==> config.mk <==
export PLATFORM = asap7
export DESIGN_NAME = knn_topk_insert
export DESIGN_NICKNAME = d
export VERILOG_FILES = /design/src/rtl/knn_topk_insert_pkg.sv /design/src/rtl/knn_slot_cmp.sv /design/src/rtl/knn_topk_insert.sv
export SDC_FILE = /design/constraint.sdc
export NUM_CORES = 1
export LEC_CHECK = 0
export ABC_AREA = 1
export BUFFER_PORTS_ARGS = -buffer_cell BUFx2_ASAP7_75t_R
export CORE_UTILIZATION = 63
export CORNER = WC
export DETAILED_ROUTE_END_ITERATION = 10
export PLACE_DENSITY = 0.88
export SLEW_MARGIN = 25
export SYNTH_ARGS = -nofsm -noshare
export SYNTH_HDL_FRONTEND = slang
export SYNTH_SLANG_ARGS = --single-unit
export TNS_END_PERCENT = 5
==> constraint.sdc <==
# times in ps, capacitances in fF
create_clock -name clk -period 1480 [get_ports clk]
set_input_delay 0 -clock clk [delete_from_list [all_inputs] [get_ports clk]]
set_output_delay 0 -clock clk [all_outputs]
set_load 5 [all_outputs]
==> src/rtl/knn_topk_insert_pkg.sv <==
// Shared KNN types: candidate entry layout, top-k FSM states and the distance ordering helper.
// Coordinate width and list depth come from the `BIT_WIDTH / `K build macros.
`ifndef BIT_WIDTH
`define BIT_WIDTH 8
`endif
`ifndef K
`define K 4
`endif

package knn_topk_insert_pkg;

  localparam int BIT_WIDTH = `BIT_WIDTH;
  localparam int K         = `K;
  localparam int DIST_W    = 2 * BIT_WIDTH;
  localparam int ADDR_W    = 16;
  localparam int CNT_W     = $clog2(K + 1);

  typedef struct packed {
    logic [BIT_WIDTH-1:0] x;
    logic [BIT_WIDTH-1:0] y;
    logic [BIT_WIDTH-1:0] z;
    logic [ADDR_W-1:0]    addr;
    logic [DIST_W-1:0]    distance;
    logic                 valid;
  } knn_entry_t;

  typedef enum logic [1:0] {
    IDLE,
    COLLECT,
    DONE
  } topk_state_e;

  // Strict unsigned ordering: an equal distance never overtakes an earlier arrival.
  function automatic logic dist_lt(input logic [DIST_W-1:0] a, input logic [DIST_W-1:0] b);
    return a < b;
  endfunction

endpackage

==> src/rtl/knn_slot_cmp.sv <==
// Single-slot comparator: flags that a candidate belongs at or before this slot
// (slot empty, or candidate strictly nearer).
module knn_slot_cmp
  import knn_topk_insert_pkg::*;
(
  input  logic              slot_valid_i,
  input  logic [DIST_W-1:0] slot_dist_i,
  input  logic [DIST_W-1:0] cand_dist_i,
  output logic              lt_o
);

  assign lt_o = !slot_valid_i || dist_lt(cand_dist_i, slot_dist_i);

endmodule

==> src/rtl/knn_topk_insert.sv <==
// Top-k nearest-candidate list: one-cycle parallel compare, priority encode and shift
// insertion into K sorted slots, with a done pulse once the query's last candidate lands.
module knn_topk_insert
  import knn_topk_insert_pkg::*;
(
  input  logic             clk,
  input  logic             reset,
  input  logic             start,
  input  logic             in_valid,
  input  knn_entry_t       in_entry,
  input  logic             in_last,
  output knn_entry_t       knn_out [0:K-1],
  output logic [CNT_W-1:0] num_valid,
  output logic             busy,
  output logic             done
);

  localparam logic [CNT_W-1:0] K_CNT = CNT_W'(K);

  topk_state_e      state_q;
  knn_entry_t       slot_q [0:K-1];
  knn_entry_t       slot_d [0:K-1];
  knn_entry_t       base   [0:K-1];
  knn_entry_t       ins_entry;
  logic [CNT_W-1:0] cnt_q;
  logic [CNT_W-1:0] cnt_d;
  logic [CNT_W-1:0] cnt_base;
  logic             busy_q;
  logic             done_q;
  logic [K-1:0]     lt;
  logic [K-1:0]     first;
  logic [K-1:0]     shift;
  logic             hit;
  logic             window;
  logic             accept;

  // A start in the same cycle as a candidate means the candidate sees an already-cleared list.
  assign window   = start || (state_q == COLLECT);
  assign accept   = window && in_valid && in_entry.valid;
  assign cnt_base = start ? '0 : cnt_q;

  generate
    for (genvar gi = 0; gi < K; gi++) begin : g_slot
      assign base[gi] = start ? '0 : slot_q[gi];

      knn_slot_cmp u_cmp (
        .slot_valid_i (base[gi].valid),
        .slot_dist_i  (base[gi].distance),
        .cand_dist_i  (in_entry.distance),
        .lt_o         (lt[gi])
      );
    end
  endgenerate

  always_comb begin
    first = '0;
    shift = '0;
    hit   = 1'b0;
    for (int i = 0; i < K; i++) begin
      shift[i] = hit;
      first[i] = lt[i] && !hit;
      hit      = hit || lt[i];
    end
  end

  always_comb begin
    ins_entry       = in_entry;
    ins_entry.valid = 1'b1;
    for (int i = 0; i < K; i++) begin
      slot_d[i] = base[i];
      if (accept) begin
        if (first[i]) begin
          slot_d[i] = ins_entry;
        end else if (shift[i]) begin
          slot_d[i] = base[(i == 0) ? 0 : i - 1];
        end
      end
    end
    cnt_d = (accept && hit && (cnt_base != K_CNT)) ? cnt_base + CNT_W'(1) : cnt_base;
  end

  always_ff @(posedge clk or negedge reset) begin
    if (!reset) begin
      state_q <= IDLE;
      busy_q  <= 1'b0;
      done_q  <= 1'b0;
      cnt_q   <= '0;
      for (int i = 0; i < K; i++) begin
        slot_q[i] <= '0;
      end
    end else begin
      for (int i = 0; i < K; i++) begin
        slot_q[i] <= slot_d[i];
      end
      cnt_q  <= cnt_d;
      busy_q <= 1'b0;
      done_q <= 1'b0;
      if (window) begin
        // An in_last with an invalid payload still closes the query.
        if (in_valid && in_last) begin
          state_q <= DONE;
          done_q  <= 1'b1;
        end else begin
          state_q <= COLLECT;
          busy_q  <= 1'b1;
        end
      end else begin
        state_q <= IDLE;
      end
    end
  end

  assign knn_out   = slot_q;
  assign num_valid = cnt_q;
  assign busy      = busy_q;
  assign done      = done_q;

endmodule

# Yosys cells after proc, flatten, opt, wreduce, memory -nomap -nowiden
# Index checks and enable logic that the tools add are counted.
op_classes:
  addsub: 1
  n_lt_le_gt_ge: 4
  eq_ne: 2
  n_mux: 23
  reduce_logical: 23
op_table:
  columns: ["operator", "n"]
  rows:
  - ["$mux 57", 15]
  - ["$lt 16x16->1", 4]
  - ["$logic_and 1x1->1", 8]
  - ["$logic_or 1x1->1", 8]
  - ["$logic_not 1->1", 7]
  - ["$mux 3", 2]
  - ["$mux 1", 4]
  - ["$mux 2", 2]
  - ["$add 3x1->3 const B", 1]
  - ["$ne 3x3->1 const B", 1]
  - ["$eq 2x1->1 const B", 1]
totals:
  regBits: 235
  in_bits: 62
  output_inout_bits: 233
  elab_cells: 81

# Depth between registers and ports, before layout
# Gate-level depths: netlist (run 1).
depth:
  word_depth: 9
  mapped_depth: 19
  depth_no_buf: 13

# Modules after synthesis
# Synthesis (run 1) repeated with hierarchy kept, for this count alone.
hier_totals:
  hier_cells: 2274
  area_unflattened_um2: 268.097
modules_own_cells:
  columns: ["mod", "n_inst", "cells_each", "area_each_um2", "seq_area_each_um2"]
  rows:
  - ["knn_topk_insert", 1, 1982, 238.412, 88.326]
  - ["knn_slot_cmp", 4, 73, 7.421, 0.000]

# Worst setup path after synthesis (run 1)
# OpenSTA, ideal clock, no wires.
synth_path:
  path_type: "reg-to-reg"
  from: "register slot_q, in the netlist knn_out[118]"
  to: "register slot_q, in the netlist knn_out[33]"
  setup_ps: 39.1
  t_arrival_ps: 597.9
  required_ps: 1440.9
  setup_slack_ps: 842.9
  path_stages_with_launch: 16
  n_path_buf: 2
  synth_period_minus_slack_ps: 637.1
  path_cell_list: "DFFASRHQNx1 INVx1 AOI21x1 NOR2x1 NAND2x1 OAI21x1 NAND2x1 AOI21x1 OAI21x1 NOR2x2 NAND2x2 BUFx6f OAI21x1 BUFx4f NAND2x1 OAI21x1"
synth_lines:
  columns: ["element", "line_no", "rtl"]
  rows:
  - ["start, declared", "knn_topk_insert.sv:21", "knn_entry_t slot_q [0:K-1];"]
  - ["start signal, assigned by index", "knn_topk_insert.sv:93", "slot_q[i] <= slot_d[i];"]

==> metrics.md, run 1 <==
| Metric | Value |
|---|---|
| Core area | `390.6 um2` |
| Final cell count without fillers | `3041` |
| CTS tree | `built` |
| Worst vdd ir | `0.7651 mV` |
| Area of the multi-input gates | `133.5 um2` |
| Post-synthesis register bit count | `233` |
| HP Class | `primary input to register` |
| Share of cells above drive strength 1 | `0.3351` |
| Clock sink count | `233` |
| Gr busiest metal | `M3` |
| Synth Cell Area | `248.4 um2` |
| Yosys cell types | `29` |
| Kind of end point of the critical path | `register` |
| Commonest non-fill, non-tap cell in the layout | `BUFx2` |
| Global route overflow | `0` |
| Final Hold Vio Count | `0` |
| Die Height | `21.86 um` |
| Later-pin clock latency in the skew report | `159 ps` |
| Yosys warns | `1` |
| CP Class | `primary input to register` |
| GRT M4 Usage | `0.05443` |
| Starting density of the core | `0.6360` |
| Main synth FF type | `DFFASRHQNx1` |
| Num CTS Buffers | `31` |
| Crit path arrival time | `1262 ps` |
| PwrDens | `1214 nW/um2` |
| Slew @ Worst Pin | `285.4 ps` |
| Crit path max fanout | `43` |
| Clk buf depth | `3` |
| Hold slack | `6.354 ps` |
| Reg2reg path depth | `17` |
| Clock H-tree levels | `1` |
| Startpoint types | `primary input` |
| Die ar. | `477.8 um2` |
| GP Congestion | `0.5781` |
| DIE WIDTH | `21.86 um` |
| Largest net degree at the start of global routing | `83` |
| Outcome | `finished, final reports clean` |
| Hold Crit Endpoint | `knn_out[178]$_DFF_PN0_` |
| Total power | `384.7 uW` |
| Num ports | `295` |
| Buffers on Ports | `294` |
| WL per Instance | `2.557 um` |
| Number of max-cap violations | `0` |
| Slew HR | `0.1083` |
| Max-slew violations | `0` |
| Hold Path Depth | `6` |
| Most frequent cells in the layout | `705 x BUFx2, 323 x INVx1, 306 x NOR2x1, 233 x DFFASRHQNx1, 233 x TIEHIx1` |
| Post-DP Area | `277.3 um2` |
| Drt first-iter violations | `551` |
| Via count | `22870` |
| Avg Cell Area, Syn | `0.1233 um2` |
| Root Driver | `BUFx4` |
| Syn Inst Count | `2015` |
| DP Cell Count | `2585` |
| Vias per Instance | `7.520` |
| M2 Use GR | `0.3986` |
| Drt pass-1 iters | `6` |
| DP HPWL | `4647 um` |
| P&R area growth vs syn | `27.50%` |
| Leakage | `3.691 uW` |
| Remaining DRCs | `0` |
| Setup Skew | `13.90 ps` |
| Clk slew on worst S/H paths | `24 ps` |
| Nets | `2935` |
| Required time of the critical path | `1624 ps` |
| Worst reg2reg startpoint | `knn_out[179]$_DFF_PN0_` |
| R2r setup slk | `379 ps` |
| Final setup viols | `0` |
| Global routing usage on M3 | `0.4199` |
| Max frequency | `895.0 MHz` |
| Hold path startpoint | `in_entry[7]` |
| Final min period | `1117 ps` |
| Post-route cell area | `316.8 um2` |
| Register area | `88.33 um2` |
| Fin Setup TNS | `0 ps` |
| ANT cells | `0` |
| Vias in the first global route | `21060` |
| Global-route wire length before repair | `11650 um` |
| Routed Antenna Nets | `0` |
| Row cnt | `73` |
| Tot GR Track Use | `0.1907` |
| RSZ-0062 raised after global routing | `no` |
| Sequential element share of the synthesized area | `0.3555` |
| Worst reg2reg endpoint | `knn_out[29]$_DFF_PN0_` |
| Wirelength, routed | `7777 um` |
| Layout filler cell count | `1614` |
| Period utilization | `0.7549` |
| Share of synthesized registers carrying an async set or reset | `1.000` |
[cell usage after synthesis, types with 34 or more instances]
| cell type | number | area share |
|---|---|---|
| AND2x2 | 42 | 0.015 |
| AND3x1 | 73 | 0.026 |
| AO21x1 | 120 | 0.042 |
| AOI21x1 | 142 | 0.067 |
| AOI22x1 | 68 | 0.040 |
| BUFx2 | 114 | 0.033 |
| DFFASRHQNx1 | 233 | 0.36 |
| INVx1 | 326 | 0.057 |
| NAND2x1 | 211 | 0.074 |
| NOR2x1 | 306 | 0.11 |
| OA21x2 | 69 | 0.028 |
| OAI21x1 | 166 | 0.078 |
| XOR2x2 | 34 | 0.022 |
[area by class of cell]
type                            instances  area share
Inverter                              333     0.04690
Multi-Input combinational cell       1306      0.4213
Tap cell                              146     0.01344
Tie cell                              233     0.03217
Timing Repair Buffer                  735      0.1807
Clock inverter                          1   0.0003682
Clock buffer                           54     0.02628
Sequential cell                       233      0.2788
[sequential cells by signal, summed over array words and instances, names as in the netlist]
signal / cells
knn_out: 228
num_valid: 3
done: 1
state_q: 1
[metal layers]
layer / part of all wire / vias up / wire length [um]
M1: - / 7855 / -
M2: 0.27 / 12040 / 2067
M3: 0.52 / 2628 / 4046
M4: 0.17 / 347 / 1303
M5: 0.046 / 0 / 360
M6: 0 / 0 / 0
M7: 0 / - / 0
[stage by stage]
stage          setup WS (ps)  utilization
2_1_floorplan          842.9            -
3_3_place_gp           365.6       0.7041
3_5_place_dp           344.0       0.7100
4_1_cts                427.6       0.8043
5_1_grt                351.4       0.8109
6_report               362.7       0.8109
[worst max-delay path: stages]
cell and delay, ps:
BUFx2 19, BUFx2 25, BUFx8 67, BUFx3 121, NOR2x1 82, XOR2x2 62
NAND2x1 24, NOR2x1 24, NAND2x1 28, AOI21x1 19, OAI21x1 110, NOR2x2 134
NAND2x2 109, NOR2x1 111, BUFx2 71, BUFx10 47, BUFx10 46, AOI21x1 25
BUFx2 36, OAI21x1 15, BUFx2 38
[power breakdown]
part | leakage, uW | switching (uW) | internal [uW]
registers | 0.457 | 7.34 | 105
clock network | 0.156 | 57.4 | 83.1
logic | 3.08 | 81.0 | 47.3
total | 3.69 | 146 | 235
[worst max path at each step]
stage                                      start                    end
after global placement                     start  knn_out[41]$_DFF_PN0_
after floorplan           knn_out[118]$_DFF_PN0_  knn_out[33]$_DFF_PN0_
after CTS                                  start  knn_out[23]$_DFF_PN0_
after detailed placement                   start  knn_out[51]$_DFF_PN0_
final                                      start  knn_out[29]$_DFF_PN0_
after global routing                       start  knn_out[40]$_DFF_PN0_
[logic make-up after synthesis]
kind of cell	Yosys count	share of synthesized area
AOI/OAI and AO/OA	575	0.2613
xor gates and xnor gates	36	0.02324
adders and majority gates	10	0.005282
buffers and inverters	475	0.1072
DFF	233	0.3555
other	1	0.0001761
and+or+nand+nor	685	0.2473
[timing repair]
| action | in CTS | in global routing |
|---|---|---|
| hold buffers | 388 | 1 |
| setup buffers | 0 | 0 |
| endpoints found under the hold margin | 311 | 7 |
Note: power is estimated with default switching activity, not from simulation.
==> run 2, diff against run 1 <==
Settings changed: CORE_UTILIZATION 63 to 59, PLACE_DENSITY 0.88 to 0.84.
Clock period 1480 ps to 1050 ps, I/O delays scaled along.
==> run 2 against run 1 <==
  * Sequential power is 40% higher
  * Count of clock-buffer cells in the layout shrank 5
  * Cell area fell by 0.89%
  * Utilization is 5.3 points lower
  * Die area increased by 6.1%
  * Worst setup slack got worse by 190 ps
  * Critical path type is now register to register
  * Critical endpoint is now knn_out[37]$_DFF_PN0_
  * Highest routed layer unchanged
==> metrics.md, run 2 (synthesis results as in run 1) <==
| Metric | Value |
|---|---|
| Die ar. | `507.2 um2` |
| Wirelength, routed | `7495 um` |
| Number of max-cap violations | `0` |
| Max reg flops | `228` |
| Hold Path Depth | `6` |
| Layout filler cell count | `1983` |
| Drt first-iter violations | `556` |
| RSZ-0062 raised after global routing | `no` |
| Setup Skew | `13.32 ps` |
| Slew HR | `0.2588` |
| Routed Antenna Nets | `0` |
| Clock sink count | `233` |
| Slew @ Worst Pin | `237.2 ps` |
| Crit path arrival time | `993 ps` |
| Row cnt | `75` |
| Hold slack | `7.867 ps` |
| Clk slew on worst S/H paths | `22 ps` |
| Global-route wire length before repair | `11360 um` |
| Num CTS Buffers | `30` |
| CP Class | `register to register` |
| DP HPWL | `4701 um` |
| HP Class | `primary input to register` |
| Vias per Instance | `7.352` |
| CTS tree | `built` |
| Required time of the critical path | `1170 ps` |
| Starting density of the core | `0.5995` |
| Post-CTS Setup Bufs | `0` |
| Clock H-tree levels | `1` |
| Sw Ratio | `0.3862` |
| Sw Pwr | `198.1 uW` |
| Register area | `88.33 um2` |
| Combinational Power Share | `0.352` |
| Remaining DRCs | `0` |
| Max-slew violations | `0` |
| Core area | `414.4 um2` |
| Root Driver | `BUFx4` |
| Max frequency | `1145 MHz` |
| WL per Instance | `2.468 um` |
| P&R area growth vs syn | `26.36%` |
| Area of the multi-input gates | `133.5 um2` |
| GP Congestion | `0.6118` |
| Reg2reg path depth | `17` |
| Largest net degree at the start of global routing | `68` |
| Startpoint types | `register` |
| PwrDens | `1634 nW/um2` |
| Outcome | `finished, final reports clean` |
| DIE WIDTH | `22.52 um` |
| Buffers on Ports | `294` |
| Fin Setup TNS | `0 ps` |
| ANT cells | `0` |
| Reg power frac | `0.308` |
| Clk buf depth | `3` |
| Commonest non-fill, non-tap cell in the layout | `BUFx2` |
| Tot GR Track Use | `0.1757` |
| Later-pin clock latency in the skew report | `156 ps` |
| Die Height | `22.52 um` |
| P_int | `311.2 uW` |
| Most frequent cells in the layout | `709 x BUFx2, 324 x INVx1, 306 x NOR2x1, 233 x DFFASRHQNx1, 233 x TIEHIx1` |
| Global route overflow | `0` |
| Nets | `2932` |
| Leakage | `3.594 uW` |
| Drt pass-1 iters | `4` |
| Period utilization | `0.8316` |
| Worst vdd ir | `0.9834 mV` |
| Final Hold Vio Count | `0` |
| Vias in the first global route | `20700` |
| Share of cells above drive strength 1 | `0.3329` |
| Crit path max fanout | `18` |
| Final min period | `873.1 ps` |
| Clock power share | `0.340` |
| Kind of end point of the critical path | `register` |
| Via count | `22330` |
| Final setup viols | `0` |
| Num ports | `295` |
[run 2: critical path: stages, from the launching register on]
cell,delay (ps)
DFFASRHQNx1,99
NOR2x1,52
XOR2x2,57
NOR2x1,36
AND2x2,40
NAND2x1,16
AOI21x1,20
OAI21x1,26
NOR2x2,94
NAND2x2,82
NOR2x1,34
BUFx2,69
BUFx6f,51
BUFx10,45
AOI21x1,17
BUFx2,32
OAI21x1,18
BUFx2,37
[run 2: path summary, 6_finish.rpt]
path,startpoint,to,slack [ps]
max,knn_out[179]$_DFF_PN0_,knn_out[37]$_DFF_PN0_,177
min,in_entry[7],knn_out[178]$_DFF_PN0_,8
max reg2reg,knn_out[179]$_DFF_PN0_,knn_out[37]$_DFF_PN0_,177
min reg2reg,knn_out[31]$_DFF_PN0_,knn_out[31]$_DFF_PN0_,114
max in group asynchronous,reset,knn_out[72]$_DFF_PN0_,699
min in group asynchronous,reset,knn_out[132]$_DFF_PN0_,13
[run 2: metal layers]
layer	up-vias	wire, um	GRT usage
M1	7844	-	-
M2	11840	2131	0.3853
M3	2326	3849	0.3811
M4	321	1226	0.04733
M5	0	286	0.04055
M6	0	0	0
M7	-	0	0
[run 2: timing repair]
action	CTS	global route
hold buffers	384	3
hold endpoints to repair	307	12
setup endpoints to repair	0	0
[run 2: cell type report]
class / instances / area share
well taps: 150 / 0.01393
inverters: 333 / 0.04723
tie cells: 233 / 0.03246
repair buffers: 733 / 0.1772
multi-input cells: 1306 / 0.4251
flip-flops and latches: 233 / 0.2813
clock buffers: 49 / 0.02271
[run 2: stage by stage]
step	total power (uW)	cell area (um2)	cells	util	worst slack (ps)
5_1_grt	526.5	313.9	3037	0.7575	155.1
4_1_cts	506.4	311.9	3024	0.7527	194.8
6_report	512.9	313.9	3037	0.7575	176.9
3_3_place_gp	315.9	276.1	2587	0.6663	175.1
2_1_floorplan	281.3	258.6	2247	-	412.9
3_5_place_dp	318.3	276.7	2591	0.6677	141.3
[run 2: power by group through the flow]
stage	sequential [uW]	combinational (uW)	clock (uW)
global placement	160	156	0
finish	158	181	174
floorplan	159	122	0
CTS	158	176	173
detailed placement	161	158	0
global route	159	187	181
==> run 3, diff against run 2 <==
Clock period 1050 ps to 820 ps, I/O delays scaled along.
==> run 3 against run 2 <==
  * Critical path depth decreased by 2
  * Sequential power rose by 28%
  * Highest routed layer is now M6
  * Worst hold slack about the same
  * Global-route usage fell by 0.22 points
  * Final cell count hardly changed
  * Routed wire length decreased by 0.45%
  * First-iteration DRC count shrank 14%
  * Total power is 31% higher
==> metrics.md, run 3 (synthesis results as in run 1) <==
| Metric | Value |
|---|---|
| Outcome | `finished, final reports clean` |
| Post-route cell area | `315.4 um2` |
| Worst reg2reg endpoint | `knn_out[101]$_DFF_PN0_` |
| CP Class | `register to register` |
| Most frequent cells in the layout | `702 x BUFx2, 324 x INVx1, 306 x NOR2x1, 233 x DFFASRHQNx1, 233 x TIEHIx1` |
| DIE WIDTH | `22.52 um` |
| Number of max-cap violations | `0` |
| Post-DP Area | `277.4 um2` |
| Max-slew violations | `0` |
| Reg2reg path depth | `15` |
| Routed Antenna Nets | `0` |
| R2r setup slk | `25 ps` |
| Vias in the first global route | `20860` |
| Root Driver | `BUFx4` |
| Row cnt | `75` |
| Largest net degree at the start of global routing | `90` |
| Core area | `414.4 um2` |
| Commonest non-fill, non-tap cell in the layout | `BUFx2` |
| Num ports | `295` |
| Startpoint types | `register` |
| Nets | `2931` |
| Max reg flops | `228` |
| Global route overflow | `0` |
| Drt pass-1 iters | `4` |
| Via count | `22330` |
| Post-CTS Setup Bufs | `0` |
| HP Class | `primary input to register` |
| GP Congestion | `0.5976` |
| Max frequency | `1258 MHz` |
| Share of cells above drive strength 1 | `0.3336` |
| DP HPWL | `4628 um` |
| CTS tree | `built` |
| Crit path arrival time | `913 ps` |
| Clock sink count | `233` |
| Fin Setup TNS | `0 ps` |
| Worst reg2reg startpoint | `knn_out[187]$_DFF_PN0_` |
| M3 wire len | `3804 um` |
| Tot GR Track Use | `0.1735` |
| P&R area growth vs syn | `26.94%` |
| Starting density of the core | `0.5995` |
| Period utilization | `0.9693` |
| Die ar. | `507.2 um2` |
| Wl on M2 | `2094 um` |
| Clk buf depth | `3` |
| Num CTS Buffers | `30` |
| Kind of end point of the critical path | `register` |
| Vias per Instance | `7.346` |
| Slew @ Worst Pin | `242.0 ps` |
| Required time of the critical path | `938 ps` |
| Drt first-iter violations | `478` |
| Worst vdd ir | `1.124 mV` |
| Hold path startpoint | `in_entry[15]` |
| Final setup viols | `0` |
| Setup Skew | `14.15 ps` |
| ANT cells | `0` |
| Final Hold Vio Count | `0` |
| Slew HR | `0.2438` |
| Hold Crit Endpoint | `knn_out[186]$_DFF_PN0_` |
| Wirelength, routed | `7461 um` |
| Later-pin clock latency in the skew report | `157 ps` |
| Clock H-tree levels | `1` |
| Hold slack | `7.882 ps` |
| Die Height | `22.52 um` |
| Final min period | `794.8 ps` |
| WL per Instance | `2.454 um` |
| Buffers on Ports | `294` |
| M4 wire len | `1277 um` |
| PwrDens | `2130 nW/um2` |
| Crit path max fanout | `43` |
| Hold Path Depth | `6` |
| Leakage | `3.649 uW` |
| Remaining DRCs | `0` |
| RSZ-0062 raised after global routing | `no` |
| Clk slew on worst S/H paths | `23 ps` |
| Global-route wire length before repair | `11280 um` |
==> run 3: cell count changes in the layout (fill, tap and decap cells not counted), sizes merged <==
cell / before / now
INV: 333 / 334
BUF: 782 / 784
==> run 3: worst max-delay path, cell delays in order (launching register included) <==
cell and delay (ps):
DFFASRHQNx1 102, NOR2x1 49, XOR2x2 69, NAND2x1 17
NOR2x1 34, NAND2x1 29, AOI21x1 26, OAI21x1 29
NOR2x2 52, NAND2x2 52, INVx4 102, BUFx6f 72
AOI22x1 21, BUFx2 34, OAI21x1 19, BUFx2 31
==> run 3: what timing repair did <==
item,4_1_cts,5_1_grt
hold endpoints to repair,378,2
setup endpoints to repair,0,0
hold buffers,379,2
==> run 3: final cells by class <==
cell class	count	area, um2
multi-input combinational	1306	133.5
fill	1946	99.07
sequential	233	88.33
timing repair buffer	732	56.29
inverter	333	14.83
tie	233	10.19
clock buffer	52	7.815
tap	150	4.374
clock inverter	1	0.07290
==> run 3: power breakdown <==
part	leakage, uW	internal [uW]	switching (uW)
sequential	0.457	189	12.9
clock	0.144	139	98.9
combinational	3.05	84.2	144
total	3.65	413	256
==> run 3: routing by layer <==
layer / share of wire / track usage / up-vias
M3: 0.51 / 0.3742 / 2310
M6: 0.00054 / 0 / 0
M4: 0.17 / 0.05706 / 287
M1: - / - / 7846
M7: 0 / 0 / -
M2: 0.28 / 0.3723 / 11890
M5: 0.038 / 0.04135 / 2
==> run 3: worst max-delay path by stage <==
stage | cells after the start | start | endpoint | slack (ps)
detailed placement | 15 | start | num_valid[0]$_DFF_PN0_ | 65
global route | 15 | knn_out[187]$_DFF_PN0_ | knn_out[93]$_DFF_PN0_ | 17
finish | 15 | knn_out[187]$_DFF_PN0_ | knn_out[101]$_DFF_PN0_ | 25
global placement | 15 | start | num_valid[0]$_DFF_PN0_ | 76
CTS | 15 | knn_out[187]$_DFF_PN0_ | knn_out[102]$_DFF_PN0_ | 52
floorplan | 15 | knn_out[118]$_DFF_PN0_ | knn_out[33]$_DFF_PN0_ | 183
==> run 3: per-stage QoR <==
| stage | util | worst slack [ps] | std cells | power, uW |
|---|---|---|---|---|
| after global routing | 0.7610 | 17.41 | 3040 | 689.1 |
| after global placement | 0.6680 | 76.37 | 2593 | 404.0 |
| after floorplan | - | 182.9 | 2247 | 359.5 |
| after detailed placement | 0.6692 | 64.59 | 2595 | 406.9 |
| after CTS | 0.7552 | 51.87 | 3027 | 663.1 |
| final | 0.7610 | 25.20 | 3040 | 671.9 |
